$ cat config.mk
export PLATFORM = asap7
export DESIGN_NAME = ac_pulse_driver_flat
export DESIGN_NICKNAME = d
export VERILOG_FILES = /design/src/rtl/ac_pkg.sv /design/src/rtl/ac_pulse_driver_if.sv /design/src/rtl/bit_sync.sv /design/src/rtl/ac_pulse_driver.sv /design/src/flat_wrapper.sv
export SDC_FILE = /design/constraint.sdc
export NUM_CORES = 1
export LEC_CHECK = 0
export BUFFER_PORTS_ARGS = -buffer_cell BUFx2_ASAP7_75t_R
export CORE_MARGIN = 1
export CORE_UTILIZATION = 45
export CORNER = BC
export DETAILED_ROUTE_END_ITERATION = 12
export PLACE_DENSITY = 0.74
export REMOVE_ABC_BUFFERS = 1
export SYNTH_ARGS = -nofsm -noshare
export SYNTH_HDL_FRONTEND = slang
export SYNTH_SLANG_ARGS = --single-unit
$ cat constraint.sdc
# times in ps, capacitances in fF
create_clock -name clk -period 195 [get_ports clk]
set_input_delay 9.75 -clock clk [delete_from_list [all_inputs] [get_ports clk]]
set_output_delay 9.75 -clock clk [all_outputs]
set_load 0.5 [all_outputs]
$ cat src/rtl/ac_pkg.sv
// Shared types for the AC pulse driver: FSM state encoding, side encodings and a
// small constant helper used to size the phase counter.
package ac_pkg;

    typedef enum logic [2:0] {
        IDLE,
        SETUP,
        PULSE,
        HOLD,
        CHECK
    } state_t;

    localparam logic SIDE_LEFT  = 1'b0;
    localparam logic SIDE_RIGHT = 1'b1;

    function automatic int max4(input int a, input int b, input int c, input int d);
        int m;
        m = a;
        if (b > m) m = b;
        if (c > m) m = c;
        if (d > m) m = d;
        return m;
    endfunction

endpackage

$ cat src/rtl/ac_pulse_driver_if.sv
// Command handshake into the pulse driver: valid/ready with a one-bit target state.
// The driver is the slave; ready is only high while the driver is idle.
interface ac_pulse_driver_if;
    logic valid;
    logic ready;
    logic target;

    modport master (output valid, output target, input ready);
    modport slave  (input valid, input target, output ready);
endinterface

$ cat src/rtl/bit_sync.sv
// Multi-flop synchronizer for one asynchronous level; STAGES cycles of latency.
// No backpressure; cleared to 0 by reset_left.
module bit_sync #(
    parameter int STAGES = 2
) (
    input  logic clk,
    input  logic reset_left,
    input  logic async_bit,
    output logic sync_bit
);

    logic [STAGES-1:0] chain;

    always_ff @(posedge clk or posedge reset_left) begin
        if (reset_left) begin
            chain <= '0;
        end else begin
            chain <= {chain[STAGES-2:0], async_bit};
        end
    end

    assign sync_bit = chain[STAGES-1];

endmodule

$ cat src/rtl/ac_pulse_driver.sv
// Sequences gate + AC-set pulse on one side of a bistable, then confirms b via a synchronizer.
// All outputs registered; ready only in IDLE, so commands stall while a sequence is in flight.
module ac_pulse_driver
    import ac_pkg::*;
#(
    parameter int SETUP_CYCLES = 2,
    parameter int PULSE_CYCLES = 1,
    parameter int HOLD_CYCLES  = 1,
    parameter int CHECK_CYCLES = 8,
    parameter int SYNC_STAGES  = 2
) (
    input  logic                 clk,
    input  logic                 reset_left,
    ac_pulse_driver_if.slave     req,
    input  logic                 ff_b,
    output logic                 gate_left,
    output logic                 ac_set_left,
    output logic                 gate_right,
    output logic                 ac_set_right,
    output logic                 busy,
    output logic                 done,
    output logic                 done_err,
    output logic                 done_noop
);

    localparam int CW = $clog2(max4(SETUP_CYCLES, PULSE_CYCLES, HOLD_CYCLES, CHECK_CYCLES) + 1);

    state_t        state, state_nxt;
    logic [CW-1:0] cnt, cnt_nxt;
    logic          tgt, tgt_nxt;
    logic          b_sync;
    logic          done_nxt, err_nxt, noop_nxt;
    logic          active_nxt;

    bit_sync #(.STAGES(SYNC_STAGES)) u_sync (
        .clk        (clk),
        .reset_left (reset_left),
        .async_bit  (ff_b),
        .sync_bit   (b_sync)
    );

    always_ff @(posedge clk or posedge reset_left) begin
        if (reset_left) begin
            state        <= IDLE;
            cnt          <= '0;
            tgt          <= SIDE_LEFT;
            req.ready    <= 1'b1;
            busy         <= 1'b0;
            done         <= 1'b0;
            done_err     <= 1'b0;
            done_noop    <= 1'b0;
            gate_left    <= 1'b0;
            ac_set_left  <= 1'b0;
            gate_right   <= 1'b0;
            ac_set_right <= 1'b0;
        end else begin
            state        <= state_nxt;
            cnt          <= cnt_nxt;
            tgt          <= tgt_nxt;
            req.ready    <= (state_nxt == IDLE);
            busy         <= (state_nxt != IDLE);
            done         <= done_nxt;
            done_err     <= err_nxt;
            done_noop    <= noop_nxt;
            // Outputs decode the next state so gate and pulse are clean flop outputs.
            gate_left    <= active_nxt && (tgt_nxt == SIDE_LEFT);
            ac_set_left  <= (state_nxt == PULSE) && (tgt_nxt == SIDE_LEFT);
            gate_right   <= active_nxt && (tgt_nxt == SIDE_RIGHT);
            ac_set_right <= (state_nxt == PULSE) && (tgt_nxt == SIDE_RIGHT);
        end
    end

    always_comb begin
        state_nxt  = state;
        cnt_nxt    = cnt;
        tgt_nxt    = tgt;
        done_nxt   = 1'b0;
        err_nxt    = 1'b0;
        noop_nxt   = 1'b0;
        active_nxt = 1'b0;
        case (state)
            IDLE: begin
                if (req.valid) begin
                    tgt_nxt = req.target;
                    if (b_sync == req.target) begin
                        done_nxt = 1'b1;
                        noop_nxt = 1'b1;
                    end else begin
                        state_nxt = SETUP;
                        cnt_nxt   = CW'(SETUP_CYCLES - 1);
                    end
                end
            end
            SETUP: begin
                if (cnt == '0) begin
                    state_nxt = PULSE;
                    cnt_nxt   = CW'(PULSE_CYCLES - 1);
                end else begin
                    cnt_nxt = cnt - CW'(1);
                end
            end
            PULSE: begin
                if (cnt == '0) begin
                    state_nxt = HOLD;
                    cnt_nxt   = CW'(HOLD_CYCLES - 1);
                end else begin
                    cnt_nxt = cnt - CW'(1);
                end
            end
            HOLD: begin
                if (cnt == '0) begin
                    state_nxt = CHECK;
                    cnt_nxt   = CW'(CHECK_CYCLES - 1);
                end else begin
                    cnt_nxt = cnt - CW'(1);
                end
            end
            CHECK: begin
                if (b_sync == tgt) begin
                    state_nxt = IDLE;
                    cnt_nxt   = '0;
                    done_nxt  = 1'b1;
                end else if (cnt == '0) begin
                    state_nxt = IDLE;
                    cnt_nxt   = '0;
                    done_nxt  = 1'b1;
                    err_nxt   = 1'b1;
                end else begin
                    cnt_nxt = cnt - CW'(1);
                end
            end
            default: begin
                state_nxt = IDLE;
                cnt_nxt   = '0;
            end
        endcase
        active_nxt = (state_nxt == SETUP) || (state_nxt == PULSE) || (state_nxt == HOLD);
    end

endmodule
$ cat src/flat_wrapper.sv
// flat-port wrapper written by rule: the top's interface ports become plain ports
module ac_pulse_driver_flat import ac_pkg::*;
#(
    parameter int SETUP_CYCLES = 2,
    parameter int PULSE_CYCLES = 1,
    parameter int HOLD_CYCLES  = 1,
    parameter int CHECK_CYCLES = 8,
    parameter int SYNC_STAGES  = 2
)
  (clk, reset_left, ff_b, gate_left, ac_set_left, gate_right, ac_set_right, busy, done, done_err, done_noop, req_valid, req_target, req_ready);
  ac_pulse_driver_if req_i ();
  input  logic clk;
  input  logic reset_left;
  input  logic ff_b;
  output logic gate_left;
  output logic ac_set_left;
  output logic gate_right;
  output logic ac_set_right;
  output logic busy;
  output logic done;
  output logic done_err;
  output logic done_noop;
  input wire logic [$bits(req_i.valid)-1:0] req_valid;
  input wire logic [$bits(req_i.target)-1:0] req_target;
  output wire logic [$bits(req_i.ready)-1:0] req_ready;
  assign req_i.valid = req_valid;
  assign req_i.target = req_target;
  assign req_ready = req_i.ready;
  ac_pulse_driver #(.SETUP_CYCLES(SETUP_CYCLES), .PULSE_CYCLES(PULSE_CYCLES), .HOLD_CYCLES(HOLD_CYCLES), .CHECK_CYCLES(CHECK_CYCLES), .SYNC_STAGES(SYNC_STAGES)) u_core (.clk(clk), .reset_left(reset_left), .req(req_i), .ff_b(ff_b), .gate_left(gate_left), .ac_set_left(ac_set_left), .gate_right(gate_right), .ac_set_right(ac_set_right), .busy(busy), .done(done), .done_err(done_err), .done_noop(done_noop));
endmodule
==> flow_summary.yaml, run 1 <==
worst_setup_path:
  worstSetupPathType: "reg -> reg"
  worstPathArrival_ps: 195
  end_kind: "flop"
  path_common_cell: "NAND2x2"
  crit_path_cell_trace: "NAND2x2 > OR3x1 > NAND2x2 > AO211x2"
  slowest_delay_ps: 62
  worstPathMaxFanout: 6
  required_ps: 216
  cp_slowest_cell: "DFFASRHQNx1"
  path_buf_inv: 0
  crit_family: "simple AND/OR/NAND/NOR gates"
  cp-start-kind: "flop"
pwr:
  power.total_w: 0.000718
  p_leak_nw: 7.70
  irDropWorstVdd_mv: 15.0
  power_density_mw_per_mm2: 40700
floorplan:
  fp.dieH_um: 7.70
  start_util_pct: 47.7
  die-width_um: 7.70
  io_pins: 14
  dieArea_um2: 59.2
  num_rows: 20
  core_um2: 30.6
clock_tree:
  cts.path.max_buffers: 2
  postCtsResizedCells: 0
  h-tree-depth: 1
  cts-root-buf: "BUFx2"
  insertion_delay_ps: 34
  clock-sinks: 19
  cts_buffers: 3
  cts_tree: "built"
  clkSlewWorstSetupHoldPaths_ps: 23
  cts_setup_buffers: 0
timing:
  slew_headroom_pct: 64.9
  fmax_mhz: 5750
  hold_ws_ps: -0.219
  finalClockSkew_ps: 2.70
  hold_viol_final: 3
  final-max-slew-violation-count: 0
  setup_violations: 0
  rsz0062_at_grt: "false"
  tightest_slew_ps: 112
  fin_crit_sh_pct: 89.2
  timing.final.crit_period_ps: 174
  setup_tns_ps: 0
run_status:
  status: "finished, violations left"
  violations: "hold timing"
global_routing:
  grt_pass1_vias: 850
  grt_pass1_wl_um: 365
  grt_remaining_overflow: 0
  grt_max_degree: 20
  track_usage_pct: 4.87
final_layout:
  finish.instance_area_um2: 17.6
  layout-drive-gt1-share_pct: 30.6
  fin_nets: 140
  synthToLayoutAreaGrowth_pct: 20.8
  num_antenna_cells: 0
routing:
  m2Wirelength_um: 73
  wl_per_cell_um: 1.16
  route.m4.wl_um: 17
  route.m3.wl_um: 102
  drcViolationCount: 0
  drtIter0Drc: 15
  ant_nets: 0
  viasPerCell: 4.99
  drt_first_pass_iters: 2
  drt_wl_total_um: 202
  vias: 868
synthesis:
  synth.distinct_cells: 27
  synth-seq-cells: 19
  synthFlopType: "DFFASRHQNx1"
  synth.avg_cell_area_um2: 0.149
  yosysWarnings: 1
  netlist_instances: 98
  netlist_area_um2: 14.6
  async_flop_share_pct: 100
  seq_area_frac_synth_pct: 49.3
placement:
  post_dp_cell_area_um2: 17.1
  dp_hpwl_um: 159
  place.gp.congestion: 0.491
  io_buffers: 13
job:
  drv_cap: 0
min_path:
  hold_class: "in -> async"
flip-flops by register name (all words and copies together), names as in the netlist:
signal               cells
u_core.u_sync.chain      2
u_core.cnt               4
u_core.done_noop         1
u_core.ac_set_right      1
u_core.done              1
u_core.done_err          1
u_core.tgt               1
u_core.gate_right        1
u_core.gate_left         1
u_core.busy              1
u_core.req.ready         1
u_core.state             3
u_core.ac_set_left       1
repair_timing:
item / CTS / global route
setup endpoints to repair: 0 / 0
hold buffers: 3 / 0
endpoints found under the hold margin: 1 / 0
final timing paths:
check | start | endpoint | slack [ps] | depth (start not counted)
setup / recovery | u_core.state[0]$_DFF_PP0_ | u_core.cnt[1]$_DFFE_PP0P_ | 21 | 4
hold / removal | reset_left | u_core.gate_left$_DFF_PP0_ | -0.2 | 2
setup reg to reg | u_core.state[0]$_DFF_PP0_ | u_core.cnt[1]$_DFFE_PP0P_ | 21 | 4
hold reg to reg | u_core.u_sync.chain[0]$_DFF_PP0_ | u_core.u_sync.chain[1]$_DFF_PP0_ | 33 | 1
max in group asynchronous | reset_left | u_core.req.ready$_DFF_PP1_ | 150 | 2
min in group clk | req_target | u_core.tgt$_DFF_PP0_ | 6 | 4
through the flow:
step | setup slack (ps) | instances | hold slack, ps | util [%]
after global placement | 28.2 | 167 | 10.9 | 56.0
final | 21.0 | 174 | -0.219 | 57.6
after floorplan | 31.9 | 112 | -0.222 | -
after CTS | 22.5 | 174 | 0.891 | 57.6
after global routing | 17.6 | 174 | 3.27 | 57.6
after detailed placement | 26.1 | 167 | 10.9 | 56.0
worst register-to-register path, stage delays in order, from the launching register on:
cell and delay [ps]:
DFFASRHQNx1 62, NAND2x2 16, OR3x1 41, NAND2x2 18, AO211x2 23
cell usage in the layout (no fill, tap or decap):
| master | n |
|---|---|
| TIEHIx1 | 19 |
| NOR2x1 | 8 |
| OA22x2 | 1 |
| NAND2x2 | 2 |
| BUFx3 | 2 |
| OR3x1 | 3 |
| AO21x1 | 8 |
| AOI211x1 | 2 |
| NOR3x1 | 1 |
| INVx2 | 1 |
| AO21x2 | 1 |
| AND2x2 | 6 |
| OA21x2 | 2 |
| AO211x2 | 2 |
| BUFx2 | 20 |
| OA211x2 | 1 |
| AND3x1 | 4 |
| DFFASRHQNx1 | 19 |
| OR4x1 | 1 |
| OR2x4 | 1 |
| OR2x2 | 1 |
| NAND2x1 | 5 |
| INVx1 | 17 |
| AND4x1 | 2 |
| AOI21x1 | 3 |
| XNOR2x2 | 1 |
| XNOR2x1 | 1 |
area by class of cell:
cell class	count	area (um^2)
repair buffers	18	1.34
clock buffers	4	0.292
fillers	149	13.0
tie cells	19	0.831
multi-input cells	56	6.01
inverters	18	0.802
flip-flops and latches	19	7.20
well taps	40	1.17
where the power goes:
part,switching (W),internal [W]
combinational,0.000194,0.000199
clock,0.0000434,0.0000274
sequential,0.0000523,0.000202
total,0.000289,0.000428
cells in the mapped netlist (2+ instances only):
master / count / area, um^2
NOR2x1: 8 / 0.700
OA21x2: 2 / 0.204
AOI211x1: 2 / 0.350
DFFASRHQNx1: 19 / 7.20
NAND2x1: 5 / 0.437
AO211x2: 2 / 0.467
AND2x2: 6 / 0.525
BUFx6f: 3 / 0.437
AO21x1: 8 / 0.700
AND4x1: 2 / 0.204
NAND2x2: 2 / 0.292
INVx1: 17 / 0.744
AOI21x1: 3 / 0.350
AND3x1: 4 / 0.350
OR3x1: 3 / 0.262
cell families after synthesis:
| logic type | after synthesis | synth area share [%] |
|---|---|---|
| xor gates and xnor gates | 2 | 2.30 |
| AOI/OAI and AO/OA | 20 | 16.7 |
| DFF | 19 | 49.3 |
| and+or+nand+nor | 34 | 22.2 |
| buffers and inverters | 22 | 9.28 |
| other | 1 | 0.299 |
routing by layer:
layer / vias up / GRT usage, % / part of all wire [%]
M7: - / 0 / 0
M6: 0 / 0 / 0
M5: 0 / 2.60 / 4.0
M4: 10 / 1.77 / 8.4
M3: 44 / 9.32 / 50
M2: 453 / 10.3 / 36
M1: 361 / - / -
No activity file was read; power rests on OpenSTA's default activity.
==> run 2: changes to the inputs <==
--- a/config.mk
+++ b/config.mk
@@ -5,7 +5,7 @@
 export SDC_FILE = /design/constraint.sdc
 export NUM_CORES = 1
 export LEC_CHECK = 0
-export BUFFER_PORTS_ARGS = -buffer_cell BUFx2_ASAP7_75t_R
+export BUFFER_PORTS_ARGS = -buffer_cell BUFx4_ASAP7_75t_R
 export CORE_MARGIN = 1
 export CORE_UTILIZATION = 45
 export CORNER = BC
==> constraint.sdc (replaced) <==
# times in ps, capacitances in fF
create_clock -name clk -period 195 [get_ports clk]
set_input_delay 39 -clock clk [delete_from_list [all_inputs] [get_ports clk]]
set_output_delay 39 -clock clk [all_outputs]
set_load 0.5 [all_outputs]
==> run 2 against run 1 <==
Against the previous run: the flow now finishes without violations; flip-flop and latch count is the same; worst hold slack gained 7.2 ps; total power grew 2.6%; sequential share of layout area shrank 0.57 points; fmax shrank 1.7%; wire length grew 6.9%; sequential power is essentially flat; critical path type unchanged; largest cell class unchanged; largest power group unchanged.
==> flow_summary.yaml, run 2 (same netlist as run 1, synthesis figures left out) <==
worst_setup_path:
  worstPathMaxFanout: 6
  critPathLaunch: "u_core.state[0]$_DFF_PP0_"
  rrSetupSlack_ps: 18
  required_ps: 215
  r2r_start: "u_core.state[0]$_DFF_PP0_"
  cp-start-kind: "flop"
  end_kind: "flop"
  worstPathArrival_ps: 197
  worstSetupPathType: "reg -> reg"
routing:
  drt_first_pass_iters: 2
  viasPerCell: 5.41
  ant_nets: 0
  drtIter0Drc: 2
  drt_wl_total_um: 216
  drcViolationCount: 0
  vias: 931
  wl_per_cell_um: 1.26
clock_tree:
  postCtsResizedCells: 0
  cts-root-buf: "BUFx2"
  cts_hold_buffers: 0
  cts.path.max_buffers: 2
  h-tree-depth: 1
  clkSlewWorstSetupHoldPaths_ps: 23
  cts_setup_buffers: 0
  cts_tree: "built"
  insertion_delay_ps: 33
  clock-sinks: 19
  cts_buffers: 3
pwr:
  power_density_mw_per_mm2: 41100
  p_leak_nw: 8.06
  irDropWorstVdd_mv: 19.9
timing:
  fin_crit_sh_pct: 90.8
  rsz0062_at_grt: "false"
  setup_slack_ps: 17.9
  finalClockSkew_ps: 2.77
  fmax_mhz: 5650
  setup_violations: 0
  slew_headroom_pct: 82.1
  hold_viol_final: 0
  setup_tns_ps: 0
  timing.final.crit_period_ps: 177
  tightest_slew_ps: 57.1
  final-max-slew-violation-count: 0
  hold_ws_ps: 6.99
final_layout:
  largest_reg_flops: 4
  fin_nets: 138
  top_regs: "u_core.cnt: 4 flops, u_core.state: 3 flops, u_core.u_sync.chain: 2 flops"
  fillerInstances: 157
  top_register: "u_core.cnt"
  synthToLayoutAreaGrowth_pct: 22.5
  layout_common_cells: "19 x DFFASRHQNx1, 19 x TIEHIx1, 17 x INVx1"
  layout-drive-gt1-share_pct: 29.5
  num_antenna_cells: 0
floorplan:
  num_rows: 20
  core_um2: 30.6
  start_util_pct: 47.7
  die-width_um: 7.70
  dieArea_um2: 59.2
  io_pins: 14
  fp.dieH_um: 7.70
global_routing:
  grt_remaining_overflow: 0
  grt_pass1_wl_um: 376
  grt_max_degree: 12
  track_usage_pct: 4.92
  grt_pass1_vias: 870
placement:
  io_buffers: 13
  place.gp.congestion: 0.499
  dp_hpwl_um: 171
  dp_worst_setup_slack_ps: 24.6
run_status:
  status: "finished, final reports clean"
min_path:
  hold_start: "ff_b"
  hold_class: "in -> reg"
job:
  drv_cap: 0
run 2: changes by cell type in the layout (fill, tap and decap cells not counted), sizes merged:
cell and delta:
BUF -2
run 2: cell type report:
class,count,area [um^2],share of cell area [%]
timing repair buffer,16,1.59,8.88
inverter,18,0.802,4.48
sequential,19,7.20,40.3
clock buffer,4,0.292,1.63
multi-input combinational,56,6.01,33.6
tie,19,0.831,4.65
tap,40,1.17,6.52
run 2: through the flow:
| stage | cell area (um^2) | total power (W) | util (%) | std cells |
|---|---|---|---|---|
| after detailed placement | 17.6 | 0.000667 | 57.5 | 168 |
| after CTS | 17.9 | 0.000737 | 58.4 | 172 |
| after global routing | 17.9 | 0.000761 | 58.4 | 172 |
| after floorplan | 14.8 | 0.000581 | - | 112 |
| after global placement | 17.6 | 0.000661 | 57.5 | 168 |
| final | 17.9 | 0.000736 | 58.4 | 172 |
run 2: path summary, 6_finish.rpt:
kind,end,cells past startpoint
worst max-delay path,u_core.cnt[1]$_DFFE_PP0P_,4
worst min-delay path,u_core.u_sync.chain[0]$_DFF_PP0_,1
worst max register to register,u_core.cnt[1]$_DFFE_PP0P_,4
worst min register to register,u_core.u_sync.chain[1]$_DFF_PP0_,1
max in group asynchronous,u_core.ac_set_left$_DFF_PP0_,3
min in group asynchronous,u_core.busy$_DFF_PP0_,2
run 2: power by group:
group | total [W] | internal [W] | switching, W
sequential | 0.000256 | 0.000202 | 0.0000539
combinational | 0.000410 | 0.000215 | 0.000195
clock | 0.0000696 | 0.0000274 | 0.0000422
run 2: routing by layer:
metal	vias up	routed length (um)	GRT usage, %
M1	358	-	-
M2	506	81	11.0
M3	58	109	9.53
M4	9	18	1.55
M5	0	7	2.02
M6	0	0	0
M7	-	0	0
run 2: critical path, stage by stage (launching register included):
cell         delay (ps)
DFFASRHQNx1          63
NAND2x2              16
OR3x1                41
NAND2x2              18
AO211x2              23
==> run 3: changes to the inputs <==
--- a/config.mk
+++ b/config.mk
@@ -10,7 +10,7 @@
 export CORE_UTILIZATION = 45
 export CORNER = BC
 export DETAILED_ROUTE_END_ITERATION = 12
-export PLACE_DENSITY = 0.74
+export PLACE_DENSITY = 0.66
 export REMOVE_ABC_BUFFERS = 1
 export SYNTH_ARGS = -nofsm -noshare
 export SYNTH_HDL_FRONTEND = slang
==> run 3 against run 2 <==
Against the previous run: register-to-register slack barely moved; worst hold slack got worse by 0.16 ps; setup slack improved by 1.3 ps; sequential power barely moved; non-clock buffer count did not move; critical path type unchanged.
==> flow_summary.yaml, run 3 (same netlist as run 1, synthesis figures left out) <==
floorplan:
  num_rows: 20
  fp.dieH_um: 7.70
  dieArea_um2: 59.2
  start_util_pct: 47.7
  io_pins: 14
  die-width_um: 7.70
  core_um2: 30.6
timing:
  finalClockSkew_ps: 2.77
  slew_headroom_pct: 80.1
  fin_crit_sh_pct: 90.1
  setup_violations: 0
  fmax_mhz: 5690
  timing.final.crit_period_ps: 176
  setup_tns_ps: 0
  final-max-slew-violation-count: 0
  rsz0062_at_grt: "false"
  tightest_slew_ps: 63.8
  hold_viol_final: 0
pwr:
  p_clk_share_pct: 9.6
  switchingPower_w: 0.000292
  p_int_w: 0.000445
  power_density_mw_per_mm2: 41200
  power_frac_comb_pct: 55.7
  p_leak_nw: 8.06
  switching_share_pct: 39.6
  power_frac_seq_pct: 34.7
  irDropWorstVdd_mv: 18.1
clock_tree:
  clkSlewWorstSetupHoldPaths_ps: 23
  postCtsResizedCells: 0
  cts-root-buf: "BUFx2"
  cts_buffers: 3
  cts_hold_buffers: 0
  insertion_delay_ps: 33
  clock-sinks: 19
  cts_tree: "built"
  cts.path.max_buffers: 2
  h-tree-depth: 1
  cts_setup_buffers: 0
worst_setup_path:
  path_common_cell: "NAND2x2"
  worstPathArrival_ps: 196
  required_ps: 215
  slowest_delay_ps: 63
  worstSetupPathType: "reg -> reg"
  end_kind: "flop"
  worstPathMaxFanout: 6
  cp-start-kind: "flop"
  crit_path_cell_trace: "NAND2x2 > OR3x1 > NAND2x2 > AO211x2"
  cp_slowest_cell: "DFFASRHQNx1"
  ff2ff_path_depth: 4
final_layout:
  num_antenna_cells: 0
  largest_reg_flops: 4
  fillerInstances: 165
  synthToLayoutAreaGrowth_pct: 22.5
  top_regs: "u_core.cnt: 4 flops, u_core.state: 3 flops, u_core.u_sync.chain: 2 flops"
  top_register: "u_core.cnt"
  final_util_pct: 58.4
  fin_nets: 138
  final_cells: 172
  layout-drive-gt1-share_pct: 29.5
  layout_common_cells: "19 x DFFASRHQNx1, 19 x TIEHIx1, 17 x INVx1"
placement:
  place_inst: 168
  place.gp.congestion: 0.482
  io_buffers: 13
  dp_hpwl_um: 176
routing:
  m2Wirelength_um: 78
  route.m4.wl_um: 19
  route.m3.wl_um: 104
  drt_wl_total_um: 210
  viasPerCell: 5.27
  ant_nets: 0
  drtIter0Drc: 13
  drcViolationCount: 0
  vias: 907
  wl_per_cell_um: 1.22
  drt_first_pass_iters: 2
min_path:
  whs_path_depth: 1
  hold_class: "in -> reg"
job:
  drv_cap: 0
global_routing:
  grt_pass1_vias: 846
  grt_remaining_overflow: 0
  track_usage_pct: 4.71
  grt_pass1_wl_um: 364
  grt_max_degree: 12
run_status:
  status: "finished, final reports clean"
[run 3: cell counts in the layout (fill, tap and decap cells not counted)]
Identical to the previous run, type by type.
[run 3: worst max-delay path, delay by kind of cell, from the launching register on]
family          cells  cell delay (ps)
simple gates        3               75
flops               1               63
compound gates      1               23
[run 3: power groups by stage]
stage	Combinational (W)	Clock, W	Sequential [W]
6_report	0.000410	0.0000709	0.000256
5_1_grt	0.000430	0.0000761	0.000259
4_1_cts	0.000411	0.0000734	0.000255
3_5_place_dp	0.000410	0	0.000260
3_3_place_gp	0.000407	0	0.000258
2_1_floorplan	0.000321	0	0.000260
[run 3: final cells by class]
type	count	area, um^2	share of cell area (%)
clock buffer	4	0.292	1.63
multi-input combinational	56	6.01	33.6
tie	19	0.831	4.65
inverter	18	0.802	4.48
tap	40	1.17	6.52
sequential	19	7.20	40.3
timing repair buffer	16	1.59	8.88
[run 3: final timing paths]
path,start,end,slack (ps)
worst max-delay path,u_core.state[0]$_DFF_PP0_,u_core.cnt[1]$_DFFE_PP0P_,19
worst min-delay path,ff_b,u_core.u_sync.chain[0]$_DFF_PP0_,7
worst max register to register,u_core.state[0]$_DFF_PP0_,u_core.cnt[1]$_DFFE_PP0P_,19
worst min register to register,u_core.u_sync.chain[0]$_DFF_PP0_,u_core.u_sync.chain[1]$_DFF_PP0_,32
max in group asynchronous,reset_left,u_core.cnt[0]$_DFFE_PP0P_,127
min in group asynchronous,reset_left,u_core.gate_right$_DFF_PP0_,20
[run 3: metrics by stage]
| stage | hold slack [ps] | cell area [um^2] | total power [W] | worst slack, ps |
|---|---|---|---|---|
| floorplan | 29.0 | 14.8 | 0.000581 | 31.9 |
| global placement | 31.4 | 17.6 | 0.000664 | 28.1 |
| detailed placement | 32.2 | 17.6 | 0.000670 | 25.1 |
| CTS | 6.25 | 17.9 | 0.000740 | 20.8 |
| global route | 4.95 | 17.9 | 0.000764 | 14.8 |
| finish | 6.83 | 17.9 | 0.000736 | 19.2 |
[run 3: metal layers]
metal | vias up | global-route usage [%] | part of all wire [%]
M3 | 35 | 9.53 | 50
M1 | 357 | - | -
M6 | 0 | 0 | 0
M5 | 0 | 1.66 | 2.9
M7 | - | 0 | 0
M2 | 505 | 9.93 | 37
M4 | 10 | 1.91 | 9.0
